**config.mk**
```make
export PLATFORM = asap7
export DESIGN_NAME = color_frame_detector
export DESIGN_NICKNAME = d
export VERILOG_FILES = /design/src/rtl/color_det_pkg.sv /design/src/rtl/pixel_classifier.sv /design/src/rtl/color_frame_detector.sv
export SDC_FILE = /design/constraint.sdc
export NUM_CORES = 1
export LEC_CHECK = 0
export ABC_AREA = 1
export BUFFER_PORTS_ARGS = -buffer_cell BUFx2_ASAP7_75t_R
export CORE_ASPECT_RATIO = 0.6
export CORE_MARGIN = 1.2
export CORE_UTILIZATION = 30
export CORNER = BC
export CTS_CLUSTER_SIZE = 20
export DETAILED_ROUTE_END_ITERATION = 7
export GPL_TIMING_DRIVEN = 0
export PLACE_DENSITY = 0.5
export SKIP_LAST_GASP = 1
export SLEW_MARGIN = 10
export SYNTH_ARGS = -nofsm -noshare
export SYNTH_HDL_FRONTEND = slang
export SYNTH_SLANG_ARGS = --single-unit
```
**constraint.sdc**
```tcl
# times in ps, capacitances in fF
create_clock -name CLK -period 270 [get_ports CLK]
set_clock_uncertainty 20 [all_clocks]
set_input_delay 40.5 -clock CLK [delete_from_list [all_inputs] [get_ports CLK]]
set_output_delay 40.5 -clock CLK [all_outputs]
set_load 1 [all_outputs]
```
**src/rtl/color_det_pkg.sv**
```systemverilog
// Shared definitions for the colour frame detector: verdict codes, RGB332
// field positions and the per-channel limits that define the red and blue
// pixel classes, plus helpers that apply those limits to one pixel.
package color_det_pkg;

  typedef enum logic [2:0] {
    RES_NONE = 3'd0,
    RES_RED  = 3'd1,
    RES_BLUE = 3'd2
  } result_e;

  // RGB332 field positions
  localparam int R_MSB = 7;
  localparam int R_LSB = 5;
  localparam int G_MSB = 4;
  localparam int G_LSB = 2;
  localparam int B_MSB = 1;
  localparam int B_LSB = 0;

  // Red class: strong red, weak green, weak blue
  localparam logic [2:0] RED_R_MIN  = 3'd5;
  localparam logic [2:0] RED_G_MAX  = 3'd2;
  localparam logic [1:0] RED_B_MAX  = 2'd1;

  // Blue class: full blue, weak red, modest green
  localparam logic [1:0] BLUE_B_VAL = 2'd3;
  localparam logic [2:0] BLUE_R_MAX = 3'd2;
  localparam logic [2:0] BLUE_G_MAX = 3'd3;

  function automatic logic px_is_red(input logic [7:0] p);
    return (p[R_MSB:R_LSB] >= RED_R_MIN) &&
           (p[G_MSB:G_LSB] <= RED_G_MAX) &&
           (p[B_MSB:B_LSB] <= RED_B_MAX);
  endfunction

  function automatic logic px_is_blue(input logic [7:0] p);
    return (p[B_MSB:B_LSB] == BLUE_B_VAL) &&
           (p[R_MSB:R_LSB] <= BLUE_R_MAX) &&
           (p[G_MSB:G_LSB] <= BLUE_G_MAX);
  endfunction

endpackage

```
**src/rtl/pixel_classifier.sv**
```systemverilog
// Decodes one pixel into red/blue class flags gated by valid and the ROI,
// and registers them together with the frame-end marker.
// Latency: 1 cycle. No backpressure: accepts a pixel every cycle.
// Ports: i_clk/i_rst (async active-high), i_pixel/i_valid/i_x/i_y pixel
//        beat, i_frame_end marker; o_is_red/o_is_blue/o_fe_d registered.
module pixel_classifier
  import color_det_pkg::*;
#(
  parameter int ROI_X0 = 0,
  parameter int ROI_X1 = 175,
  parameter int ROI_Y0 = 0,
  parameter int ROI_Y1 = 143
) (
  input  logic       i_clk,
  input  logic       i_rst,
  input  logic [7:0] i_pixel,
  input  logic       i_valid,
  input  logic [9:0] i_x,
  input  logic [9:0] i_y,
  input  logic       i_frame_end,
  output logic       o_is_red,
  output logic       o_is_blue,
  output logic       o_fe_d
);

  localparam logic [9:0] X0     = 10'(ROI_X0);
  localparam logic [9:0] Y0     = 10'(ROI_Y0);
  localparam logic [9:0] X_SPAN = 10'(ROI_X1 - ROI_X0);
  localparam logic [9:0] Y_SPAN = 10'(ROI_Y1 - ROI_Y0);

  logic [9:0] w_dx, w_dy;
  logic       w_in_roi, w_red, w_blue;
  logic       r_is_red, r_is_blue, r_fe_d;

  // Window test as one unsigned range check per axis: coordinates below the
  // lower bound wrap to large values and fall outside the span.
  assign w_dx     = i_x - X0;
  assign w_dy     = i_y - Y0;
  assign w_in_roi = (w_dx <= X_SPAN) && (w_dy <= Y_SPAN);

  assign w_red  = i_valid && w_in_roi && px_is_red(i_pixel);
  assign w_blue = i_valid && w_in_roi && px_is_blue(i_pixel);

  always_ff @(posedge i_clk or posedge i_rst) begin
    if (i_rst) begin
      r_is_red  <= 1'b0;
      r_is_blue <= 1'b0;
      r_fe_d    <= 1'b0;
    end else begin
      r_is_red  <= w_red;
      r_is_blue <= w_blue;
      r_fe_d    <= i_frame_end;
    end
  end

  assign o_is_red  = r_is_red;
  assign o_is_blue = r_is_blue;
  assign o_fe_d    = r_fe_d;

endmodule

```
**src/rtl/color_frame_detector.sv**
```systemverilog
// Counts red/blue pixels inside the ROI per frame and issues a debounced
// verdict at each frame end.
// Latency: FRAME_END sampled at edge k -> RESULT/RESULT_VALID at edge k+3.
// No backpressure: pixel stream accepted every cycle, frame ends pipelined.
// Ports: CLK/RESET (async active-high); PIXEL_IN/PIXEL_VALID/PIXEL_X/PIXEL_Y
//        pixel beat; FRAME_END last-cycle pulse; RESULT verdict code,
//        RESULT_VALID per-frame pulse, RED_COUNT/BLUE_COUNT last frame counts.
module color_frame_detector
  import color_det_pkg::*;
#(
  parameter int ROI_X0        = 0,
  parameter int ROI_X1        = 175,
  parameter int ROI_Y0        = 0,
  parameter int ROI_Y1        = 143,
  parameter int RED_THRESH    = 1000,
  parameter int BLUE_THRESH   = 1000,
  parameter int STABLE_FRAMES = 2,
  parameter int COUNT_W       = 15
) (
  input  logic               CLK,
  input  logic               RESET,
  input  logic [7:0]         PIXEL_IN,
  input  logic               PIXEL_VALID,
  input  logic [9:0]         PIXEL_X,
  input  logic [9:0]         PIXEL_Y,
  input  logic               FRAME_END,
  output logic [2:0]         RESULT,
  output logic               RESULT_VALID,
  output logic [COUNT_W-1:0] RED_COUNT,
  output logic [COUNT_W-1:0] BLUE_COUNT
);

  localparam int                 SW         = $clog2(STABLE_FRAMES + 1);
  localparam logic [COUNT_W-1:0] CNT_MAX    = '1;
  localparam logic [SW-1:0]      STABLE_MAX = SW'(STABLE_FRAMES);

  // Stage 1: registered class flags
  logic w_is_red, w_is_blue, w_fe_d;

  pixel_classifier #(
    .ROI_X0 (ROI_X0),
    .ROI_X1 (ROI_X1),
    .ROI_Y0 (ROI_Y0),
    .ROI_Y1 (ROI_Y1)
  ) u_classifier (
    .i_clk       (CLK),
    .i_rst       (RESET),
    .i_pixel     (PIXEL_IN),
    .i_valid     (PIXEL_VALID),
    .i_x         (PIXEL_X),
    .i_y         (PIXEL_Y),
    .i_frame_end (FRAME_END),
    .o_is_red    (w_is_red),
    .o_is_blue   (w_is_blue),
    .o_fe_d      (w_fe_d)
  );

  // Stage 2: accumulators and frame snapshot
  logic [COUNT_W-1:0] r_red_acc, r_blue_acc;
  logic [COUNT_W-1:0] r_red_snap, r_blue_snap;
  logic [COUNT_W-1:0] w_red_sum, w_blue_sum;
  logic               r_snap_vld;

  always_comb begin
    w_red_sum  = (r_red_acc  == CNT_MAX) ? CNT_MAX : r_red_acc  + COUNT_W'(w_is_red);
    w_blue_sum = (r_blue_acc == CNT_MAX) ? CNT_MAX : r_blue_acc + COUNT_W'(w_is_blue);
  end

  // On the frame-end beat the sum (including that beat's pixel) goes to the
  // snapshot and the accumulators restart at zero, so the very next pixel
  // already belongs to the new frame.
  always_ff @(posedge CLK or posedge RESET) begin
    if (RESET) begin
      r_red_acc   <= '0;
      r_blue_acc  <= '0;
      r_red_snap  <= '0;
      r_blue_snap <= '0;
      r_snap_vld  <= 1'b0;
    end else begin
      r_snap_vld <= w_fe_d;
      if (w_fe_d) begin
        r_red_snap  <= w_red_sum;
        r_blue_snap <= w_blue_sum;
        r_red_acc   <= '0;
        r_blue_acc  <= '0;
      end else begin
        r_red_acc  <= w_red_sum;
        r_blue_acc <= w_blue_sum;
      end
    end
  end

  // EVAL: per-frame verdict; ties and sub-threshold counts give none
  result_e            w_verdict, r_verdict;
  logic               r_eval_vld;
  logic [COUNT_W-1:0] r_red_count, r_blue_count;

  always_comb begin
    w_verdict = RES_NONE;
    if ((32'(r_red_snap) >= 32'(RED_THRESH)) && (r_red_snap > r_blue_snap))
      w_verdict = RES_RED;
    else if ((32'(r_blue_snap) >= 32'(BLUE_THRESH)) && (r_blue_snap > r_red_snap))
      w_verdict = RES_BLUE;
  end

  always_ff @(posedge CLK or posedge RESET) begin
    if (RESET) begin
      r_verdict    <= RES_NONE;
      r_eval_vld   <= 1'b0;
      r_red_count  <= '0;
      r_blue_count <= '0;
    end else begin
      r_eval_vld <= r_snap_vld;
      if (r_snap_vld) begin
        r_verdict    <= w_verdict;
        r_red_count  <= r_red_snap;
        r_blue_count <= r_blue_snap;
      end
    end
  end

  // FILTER: RESULT only moves once the same verdict has been seen on
  // STABLE_FRAMES consecutive frames.
  result_e       r_cand, w_cand_next, r_result;
  logic [SW-1:0] r_stable, w_stable_next;
  logic          r_result_vld;

  always_comb begin
    w_cand_next   = r_cand;
    w_stable_next = r_stable;
    if (r_verdict == r_cand) begin
      if (r_stable < STABLE_MAX)
        w_stable_next = r_stable + SW'(1);
    end else begin
      w_cand_next   = r_verdict;
      w_stable_next = SW'(1);
    end
  end

  always_ff @(posedge CLK or posedge RESET) begin
    if (RESET) begin
      r_cand       <= RES_NONE;
      r_stable     <= '0;
      r_result     <= RES_NONE;
      r_result_vld <= 1'b0;
    end else begin
      r_result_vld <= r_eval_vld;
      if (r_eval_vld) begin
        r_cand   <= w_cand_next;
        r_stable <= w_stable_next;
        if (w_stable_next >= STABLE_MAX)
          r_result <= w_cand_next;
      end
    end
  end

  assign RESULT       = r_result;
  assign RESULT_VALID = r_result_vld;
  assign RED_COUNT    = r_red_count;
  assign BLUE_COUNT   = r_blue_count;

endmodule

```
==> metrics.txt, run 1 <==
worst hold path startpoint PIXEL_Y[9]; CTS max path bufs 2; Detailed Route Iter0 Violations 102; Tcrit/Tclk final 80.3%; Sequential Power Share 40.5%; Static Leak 46.9 nW; Netlist cell types 34; Syn-to-layout area delta 18.0%; crit-path cells NOR2x2 > NAND2x2 > OR3x1 > XOR2x2 > NOR2x1 > AOI21x1; Final Hold Fails 0; Post-layout nets 800; ANT nets after route 0; CP max stage cell DFFASRHQNx1; FF+latch count, synth 104; drt total wl 1.76 mm; post-synth top area share 46.5%; root buf cell BUFx8; maxcap violations 0; Comb pwr share 20.3%; vias in the first global route 5055; FFs w/ async S/R, synth 100%; max incr delay on CP 57 ps; syn_area_per_cell 0.144 um2; insertion delay to the later sink of the worst-skew pair 45 ps; arrival time at the worst endpoint 227 ps; CTS tree built; # diodes 0; outcome finished, final reports clean; hold depth 3; CP endpoint kind register; cells after synthesis 588; Pins Over Slew Limit 0; Setup violations, final 0; Hold Path Class in -> reg; CP Max Fanout 6; post-CTS setup buffer count 0; Post-Syn Area 84.8 um2; Vias 5463; Worst Tran Pin Value 70.6 ps; slew margin rel. 78.0%; clock slew at reported path FFs 14 ps; htree depth 3; r2r setup slk 53 ps; Initial Utilization 30.9%; unrepaired setup endpoints after global routing false; Placer Congestion 0.552; pre-CTS setup slack 56.8 ps; Synth warnings 1; io pins 66; Fillers 1321; share of cells above drive strength 1 26.4%; detailed-route DRC error count 0; CP top delay family simple AND/OR/NAND/NOR gates; first-pass GRT wire length 2.76 mm; Buf+Inv Stages, Crit Path 0; worst reg-to-reg path cell count 6; Total GRT Usage 5.94%; DR WL/cell 2.03 um; CP required 280 ps; Setup CP Type reg -> reg; Net Sw Frac 31.9%; Fmax 4610 MHz; detailed placement HPWL 1.40 mm; Vert. Die Dim 15.4 um; min cycle time layout 217 ps; reg-to-reg critical path endpoint r_blue_snap[8]; largest net degree at the start of global routing 41; CTS Sinks 104; synth top area cells DFFASRHQNx1 (47%), NOR2x1 (9.8%), AOI21x1 (7.2%), NAND2x1 (4.7%), AO21x1 (4.2%); vias per cell 6.30; post-route setup slack 53.2 ps; gr ovfl total 0; Tot Pwr 1.15 mW; Hold Slack 1.43 ps; Critical Path Source Type register; Port Buffers 56; register area share after synthesis 46.5%; cell row count 47; Clock power frac 39.2%; Pre-Repair DR Iteration Count 4; Die W 24.1 um; cell taking the most area after synthesis DFFASRHQNx1; P_int 0.781 mW; hold path endpoint u_classifier.o_is_red; worst r2r src r_blue_acc[0]; Net Sw Power 0.365 mW; Die ar. 372 um2; worst vdd ir 5.20 mV; Core Area 275 um2; main flop type after synthesis DFFASRHQNx1; Power per Cell Area 11500 nW/um2; TritonCTS buffer count 9; Setup TNS 0 ps
==> layout by cell type (no fill, tap or decap), drive strengths merged <==
cell       count
OR2            6
AO21          41
AOI21         52
XOR2          20
AND4           1
NOR3           5
AND3           5
BUF          104
OR5            1
XNOR2          2
NAND2         49
NAND3          9
OR3            2
DFFASRHQN    104
TIELO          1
AND2          39
NOR2         105
OAI21         25
OA21           8
OA22           1
OR4            5
TIEHI        104
INV           83
OA31           1
==> worst max-delay path by stage <==
stage,startpoint,to,slack [ps],depth (start not counted)
2_1_floorplan,RESET,BLUE_COUNT[0],18,1
3_3_place_gp,RESET,r_red_acc[13],-61,2
3_5_place_dp,r_blue_acc[0],r_blue_snap[8],57,6
4_1_cts,r_blue_acc[0],r_blue_snap[8],55,6
5_1_grt,r_blue_acc[0],r_blue_snap[8],49,6
6_report,r_blue_acc[0],r_blue_snap[8],53,6
==> Yosys cell counts, drive strengths merged, types with 6 or more instances <==
master	n
NOR2	105
DFFASRHQN	104
INV	81
AOI21	52
NAND2	49
AO21	41
AND2	39
OAI21	25
BUF	24
XOR2	20
NAND3	9
OA21	8
OR2	6
==> state kept, by name (all words and copies together), names as in the netlist <==
name / count
BLUE_COUNT: 15
RED_COUNT: 15
RESULT: 2
RESULT_VALID: 1
r_blue_acc: 15
r_blue_snap: 15
r_cand: 2
r_eval_vld: 1
r_red_acc: 15
r_red_snap: 15
r_snap_vld: 1
r_stable: 2
r_verdict: 2
u_classifier.o_fe_d: 1
u_classifier.o_is_blue: 1
u_classifier.o_is_red: 1
==> worst register-to-register path: stages, from the launching register on <==
cell and delay, ps:
DFFASRHQNx1 57, NOR2x2 20, NAND2x2 17, OR3x1 37
XOR2x2 30, NOR2x1 11, AOI21x1 11
==> logic make-up (layout without fill, tap and decap cells) <==
logic type	Yosys count	count (layout)	synth area share (%)
AOI/OAI and AO/OA	128	128	16.2
xor gates and xnor gates	22	22	4.18
buffers and inverters	105	187	6.66
DFF	104	104	46.5
other	2	105	0.103
and+or+nand+nor	227	227	26.3
==> stage by stage <==
stage / cells / instance area (um2) / util (%)
after detailed placement: 843 / 96.8 / 35.2
final: 867 / 100 / 36.4
after global routing: 867 / 100 / 36.4
after floorplan: 691 / 89.3 / -
after CTS: 867 / 100 / 36.4
after global placement: 841 / 96.1 / 35.0
==> layout make-up <==
class | instances | area [um2] | area share (%)
clock buffers | 14 | 2.46 | 2.46
multi-input cells | 377 | 39.6 | 39.6
clock inverters | 2 | 0.204 | 0.204
repair buffers | 66 | 5.31 | 5.31
flip-flops and latches | 104 | 39.4 | 39.4
tie cells | 105 | 4.59 | 4.59
plain buffers | 24 | 2.03 | 2.03
well taps | 94 | 2.74 | 2.74
inverters | 81 | 3.65 | 3.64
==> metal layers <==
| layer | wire, um | up-vias | global-route usage (%) |
|---|---|---|---|
| M7 | 0 | - | 0 |
| M6 | 0 | 0 | 0 |
| M5 | 40 | 0 | 1.41 |
| M4 | 112 | 41 | 2.25 |
| M3 | 714 | 209 | 9.57 |
| M2 | 894 | 3135 | 16.1 |
| M1 | - | 2078 | - |
==> power by group through the flow <==
| stage | clock (mW) | combinational, mW | sequential (mW) |
|---|---|---|---|
| 2_1_floorplan | 0 | 0.181 | 0.470 |
| 3_3_place_gp | 0 | 0.225 | 0.477 |
| 3_5_place_dp | 0 | 0.232 | 0.475 |
| 4_1_cts | 0.460 | 0.235 | 0.465 |
| 5_1_grt | 0.477 | 0.247 | 0.467 |
| 6_report | 0.449 | 0.233 | 0.464 |
==> repair_timing <==
item | in CTS | in global routing
gates resized for setup | 0 | 0
hold buffers | 8 | 0
hold endpoints to repair | 30 | 0
Power figures use the tool's default switching activity.
==> run 2: changes to the inputs <==
==> constraint.sdc (replaced) <==
# times in ps, capacitances in fF
create_clock -name CLK -period 220 [get_ports CLK]
set_clock_uncertainty 20 [all_clocks]
set_input_delay 33 -clock CLK [delete_from_list [all_inputs] [get_ports CLK]]
set_output_delay 33 -clock CLK [all_outputs]
set_load 1 [all_outputs]
==> run 2 against run 1 <==
Net effect:
- first-iteration DRC count fell by 0.98%
- combinational power rose by 23%
- clock-buffer cell count shrank 1
- final area grew 0.10%
- setup slack got worse by 46 ps
- register-to-register slack lost 46 ps
- flip-flop and latch count unchanged
- fmax is 1.8% higher
- die area unchanged
- hold slack better by 1.5 ps
- critical path type unchanged
==> metrics.txt, run 2 (same netlist as run 1, synthesis figures left out) <==
hold path endpoint u_classifier.o_fe_d (was u_classifier.o_is_red); slew margin rel. 73.0% (was 78.0%); Crit path depth 7 (was 6); Fmax 4700 MHz (was 4610 MHz); r2r setup slk 7 ps (was 53 ps); Total GRT Usage 5.88% (was 5.94%); Port Buffers 56 (unchanged); detailed placement HPWL 1.39 mm (was 1.40 mm); Pins Over Slew Limit 0 (unchanged); Setup violations, final 0 (unchanged); ANT nets after route 0 (unchanged); CTS tree built (unchanged); worst vdd ir 6.89 mV (was 5.20 mV); Static Leak 47.1 nW (was 46.9 nW); vias in the first global route 5043 (was 5055); Comb pwr share 20.9% (was 20.3%); GRT M2 Usage 16.0% (was 16.1%); Sequential Power Share 41.8% (was 40.5%); arrival time at the worst endpoint 221 ps (was 227 ps); reg-to-reg critical path endpoint r_red_snap[7] (was r_blue_snap[8]); Worst Tran Pin Value 86.3 ps (was 70.6 ps); Detailed Route Iter0 Violations 101 (was 102); M4 GRT Util 1.97% (was 2.25%); pre-CTS setup slack 7.41 ps (was 56.8 ps); unrepaired setup endpoints after global routing false (unchanged); worst reg-to-reg path cell count 7 (was 6); Vert. Die Dim 15.4 um (unchanged); Critical Path Source Type register (unchanged); post-route setup slack 7.05 ps (was 53.2 ps); clock slew at reported path FFs 14 ps (about the same); P_int 0.936 mW (was 0.781 mW); detailed-route DRC error count 0 (unchanged); # diodes 0 (unchanged); Clock power frac 37.3% (was 39.2%); Die W 24.1 um (unchanged); Hold Path Class in -> reg (unchanged); Core Area 275 um2 (unchanged); busiest grt layer M2 (unchanged); Net Sw Frac 31.6% (was 31.9%); DR WL/cell 1.99 um (was 2.03 um); Power per Cell Area 13700 nW/um2 (was 11500 nW/um2); outcome finished, final reports clean (unchanged); Vias 5478 (was 5463); cell row count 47 (unchanged); commonest non-fill, non-tap cells in the layout DFFASRHQNx1 (104), TIEHIx1 (104), NOR2x1 (95) (unchanged); share of cells above drive strength 1 26.7% (was 26.4%); worst r2r src r_red_acc[0] (was r_blue_acc[0]); htree depth 3 (unchanged); M3 GRT Util 9.57% (about the same); io pins 66 (unchanged); min cycle time layout 213 ps (was 217 ps); Tcrit/Tclk final 96.8% (was 80.3%); Net Sw Power 0.432 mW (was 0.365 mW); Setup CP Type reg -> reg (unchanged); insertion delay to the later sink of the worst-skew pair 44 ps (was 45 ps); Post-Layout Cell Count 870 (was 867); root buf cell BUFx8 (unchanged); Inst Count DP 843 (unchanged); Fillers 1312 (was 1321); CP required 228 ps (was 280 ps); vias per cell 6.30 (about the same); drt total wl 1.73 mm (was 1.76 mm); CP max stage cell DFFASRHQNx1 (unchanged); CTS Sinks 104 (unchanged); crit-path cells NOR2x2 > NAND2x2 > NOR2x2 > NAND2x1 > XOR2x2 > OAI21x1 > OAI21x1 (was NOR2x2 > NAND2x2 > OR3x1 > XOR2x2 > NOR2x1 > AOI21x1); Pre-Repair DR Iteration Count 3 (was 4); worst hold path startpoint FRAME_END (was PIXEL_Y[9]); CP top delay family simple AND/OR/NAND/NOR gates (unchanged); maxcap violations 0 (unchanged); hold depth 4 (was 3); CP Max Fanout 7 (was 6); Final Hold Fails 0 (unchanged); Die ar. 372 um2 (unchanged); TritonCTS buffer count 9 (unchanged); Buf+Inv Stages, Crit Path 0 (unchanged); Post-layout nets 805 (was 800); Placer Congestion 0.538 (was 0.552); Syn-to-layout area delta 18.1% (was 18.0%); CTS max path bufs 2 (unchanged); first-pass GRT wire length 2.74 mm (was 2.76 mm); max incr delay on CP 53 ps (was 57 ps); CP endpoint kind register (unchanged); largest net degree at the start of global routing 42 (was 41); Initial Utilization 30.9% (unchanged); gr ovfl total 0 (unchanged); Setup TNS 0 ps (unchanged)
==> run 2: cell types whose count changed in the layout (fill, tap and decap cells not counted) <==
cell and change:
INVx5 -1, BUFx8 -1, BUFx2 +4, BUFx3 +1
==> run 2: layer usage <==
layer / wire, um / vias to the layer above
M2: 860 / 3116
M3: 711 / 232
M4: 110 / 46
M1: - / 2084
M5: 44 / 0
M6: 0 / 0
M7: 0 / -
==> run 2: final cells by class <==
| cell class | count | area (um2) | area share, % |
|---|---|---|---|
| Clock inverter | 1 | 0.102 | 0.102 |
| Tap cell | 94 | 2.74 | 2.74 |
| Inverter | 81 | 3.65 | 3.64 |
| Tie cell | 105 | 4.59 | 4.59 |
| Sequential cell | 104 | 39.4 | 39.4 |
| Timing Repair Buffer | 71 | 5.69 | 5.68 |
| Multi-Input combinational cell | 377 | 39.6 | 39.6 |
| Buffer | 24 | 2.03 | 2.02 |
| Clock buffer | 13 | 2.29 | 2.29 |
==> run 2: timing repair <==
item                       in CTS  in global routing
resized for setup               0                  0
hold buffers                   12                  0
setup buffers                   0                  1
hold endpoints to repair       28                  0
setup endpoints to repair       0                  3
==> run 2: worst max-delay path by stage <==
stage	start	endpoint
floorplan	r_blue_acc[0]	r_blue_snap[8]
global placement	r_blue_acc[0]	r_blue_snap[8]
detailed placement	r_blue_acc[0]	r_blue_snap[8]
CTS	r_blue_acc[0]	r_blue_snap[8]
global route	r_red_acc[0]	r_red_snap[7]
finish	r_red_acc[0]	r_red_snap[7]
==> run 2: metrics by stage <==
step                      power, mW  instance area (um2)  util (%)  hold slack [ps]
after global placement        0.860                 96.1      35.0             14.1
after detailed placement      0.867                 96.8      35.2             14.1
after floorplan               0.798                 89.3         -             3.03
after global routing           1.42                  100      36.4            0.693
final                          1.37                  100      36.4             2.94
after CTS                      1.38                  100      36.4            0.547
==> run 2: worst min-delay path, cell delays in order <==
cell and delay [ps]:
BUFx2 10, BUFx2 12, BUFx2 12, BUFx2 12
==> run 2: power by group through the flow <==
stage               logic, mW  clock network [mW]  registers, mW
floorplan               0.222                   0          0.575
global placement        0.277                   0          0.584
detailed placement      0.285                   0          0.583
CTS                     0.289               0.524          0.571
global route            0.304               0.543          0.574
finish                  0.286               0.510          0.571
==> run 3: changes to the inputs <==
--- a/config.mk
+++ b/config.mk
@@ -14,7 +14,6 @@
 export CTS_CLUSTER_SIZE = 20
 export DETAILED_ROUTE_END_ITERATION = 7
 export GPL_TIMING_DRIVEN = 0
-export PLACE_DENSITY = 0.5
 export SKIP_LAST_GASP = 1
 export SLEW_MARGIN = 10
 export SYNTH_ARGS = -nofsm -noshare
==> run 3 against run 2 <==
Net effect:
- first-iteration DRC count fell by 7.9%
- final area is 0.57% higher
- clock power rose by 2%
- register-to-register slack about the same
- global-route usage down 0.37 points
- combinational power hardly changed
==> metrics.txt, run 3 (same netlist as run 1, synthesis figures left out) <==
CP Max Fanout 6 (was 7); reg-to-reg critical path endpoint r_blue_snap[13] (was r_red_snap[7]); outcome finished, final reports clean (unchanged); worst vdd ir 6.56 mV (was 6.89 mV); Die W 24.1 um (unchanged); ANT nets after route 0 (unchanged); htree depth 3 (unchanged); # diodes 0 (unchanged); root buf cell BUFx8 (unchanged); worst reg-to-reg path cell count 8 (was 7); Setup CP Type reg -> reg (unchanged); CP required 231 ps (was 228 ps); Setup violations, final 0 (unchanged); Critical Path Source Type register (unchanged); worst r2r src r_blue_acc[1] (was r_red_acc[0]); Initial Utilization 30.9% (unchanged); min cycle time layout 212 ps (was 213 ps); Post-layout nets 808 (was 805); Tot Pwr 1.37 mW (about the same); Hold Path Class in -> async (was in -> reg); largest net degree at the start of global routing 38 (was 42); maxcap violations 0 (unchanged); vias in the first global route 4850 (was 5043); post-cts sizing count 0 (unchanged); Fmax 4720 MHz (was 4700 MHz); CTS max path bufs 2 (unchanged); share of cells above drive strength 1 27.1% (was 26.7%); Die ar. 372 um2 (unchanged); DR WL/cell 1.86 um (was 1.99 um); Syn-to-layout area delta 18.8% (was 18.1%); Tcrit/Tclk final 96.2% (was 96.8%); first-pass GRT wire length 2.60 mm (was 2.74 mm); Worst Tran Pin Value 88.3 ps (was 86.3 ps); Vias 5356 (was 5478); Placer Congestion 0.555 (was 0.538); vias per cell 6.12 (was 6.30); post-route setup slack 8.27 ps (was 7.05 ps); slew margin rel. 72.4% (was 73.0%); CTS Sinks 104 (unchanged); insertion delay to the later sink of the worst-skew pair 45 ps (was 44 ps); TritonCTS buffer count 9 (unchanged); drt total wl 1.63 mm (was 1.73 mm); r2r setup slk 8 ps (was 7 ps); Detailed Route Iter0 Violations 93 (was 101); Power per Cell Area 13600 nW/um2 (was 13700 nW/um2); clock slew at reported path FFs 16 ps (was 14 ps); commonest non-fill, non-tap cells in the layout DFFASRHQNx1 (104), TIEHIx1 (104), NOR2x1 (95) (unchanged); arrival time at the worst endpoint 223 ps (was 221 ps); Static Leak 47.5 nW (was 47.1 nW); Pins Over Slew Limit 0 (unchanged); Port Buffers 56 (unchanged); Pre-Repair DR Iteration Count 4 (was 3); CP endpoint kind register (unchanged); cell row count 47 (unchanged); detailed-route DRC error count 0 (unchanged); io pins 66 (unchanged); Total GRT Usage 5.51% (was 5.88%); pre-CTS setup slack 7.30 ps (was 7.41 ps); Final Hold Fails 0 (unchanged); Core Area 275 um2 (unchanged); detailed placement HPWL 1.30 mm (was 1.39 mm); CTS tree built (unchanged); gr ovfl total 0 (unchanged); unrepaired setup endpoints after global routing true (was false); Vert. Die Dim 15.4 um (unchanged)
[run 3: worst max-delay path: stages (launching register included)]
cell	delay (ps)
DFFASRHQNx1	49
NOR2x1	21
NAND2x2	23
NOR2x2	15
NAND2x2	19
INVx1	9
NAND2x1	14
AOI21x1	15
AOI21x1	10
[run 3: timing repair]
item                                   in CTS  in global routing
setup endpoints to repair                   0                  3
setup buffers                               0                  3
endpoints found under the hold margin      35                  1
hold buffers                               12                  1
[run 3: per-layer routing]
metal / GRT usage, % / vias to the layer above / wire length (um)
M4: 1.99 / 27 / 140
M6: 0 / 0 / 0
M7: 0 / - / 0
M1: - / 2091 / -
M2: 15.8 / 2994 / 834
M5: 1.04 / 0 / 23
M3: 8.44 / 244 / 630
[run 3: worst max path at each step]
stage / from / to / slack [ps] / cells after the start
final: r_blue_acc[1] / r_blue_snap[13] / 8 / 8
after global routing: r_blue_acc[1] / r_blue_snap[13] / -0.3 / 8
after CTS: r_blue_acc[0] / r_blue_snap[13] / 4 / 8
after detailed placement: r_blue_acc[0] / r_blue_snap[13] / 7 / 8
after global placement: r_blue_acc[0] / r_blue_snap[8] / 8 / 6
after floorplan: r_blue_acc[0] / r_blue_snap[8] / 22 / 6
[run 3: cell type report]
class                      count  area [um2]
inverter                      81        3.65
buffer                        24        2.03
sequential                   104        39.4
timing repair buffer          74        5.93
fill                        1336         174
multi-input combinational    377        39.6
clock buffer                  12        2.10
clock inverter                 4       0.612
tie                          105        4.59
tap                           94        2.74
[run 3: power by group]
part           switching (mW)  total, mW  internal, mW
sequential             0.0373      0.569         0.532
clock                   0.258      0.518         0.261
combinational           0.157      0.284         0.127
total                   0.452       1.37         0.920
[run 3: through the flow]
stage,hold slack [ps],TNS [ps],area [um2],instances,utilization (%)
floorplan,3.03,0,89.3,691,-
global placement,14.2,0,96.1,841,35.0
detailed placement,14.4,0,96.8,843,35.2
CTS,0.764,0,100,871,36.5
global route,3.18,-0.265,101,875,36.6
finish,2.18,0,101,875,36.6
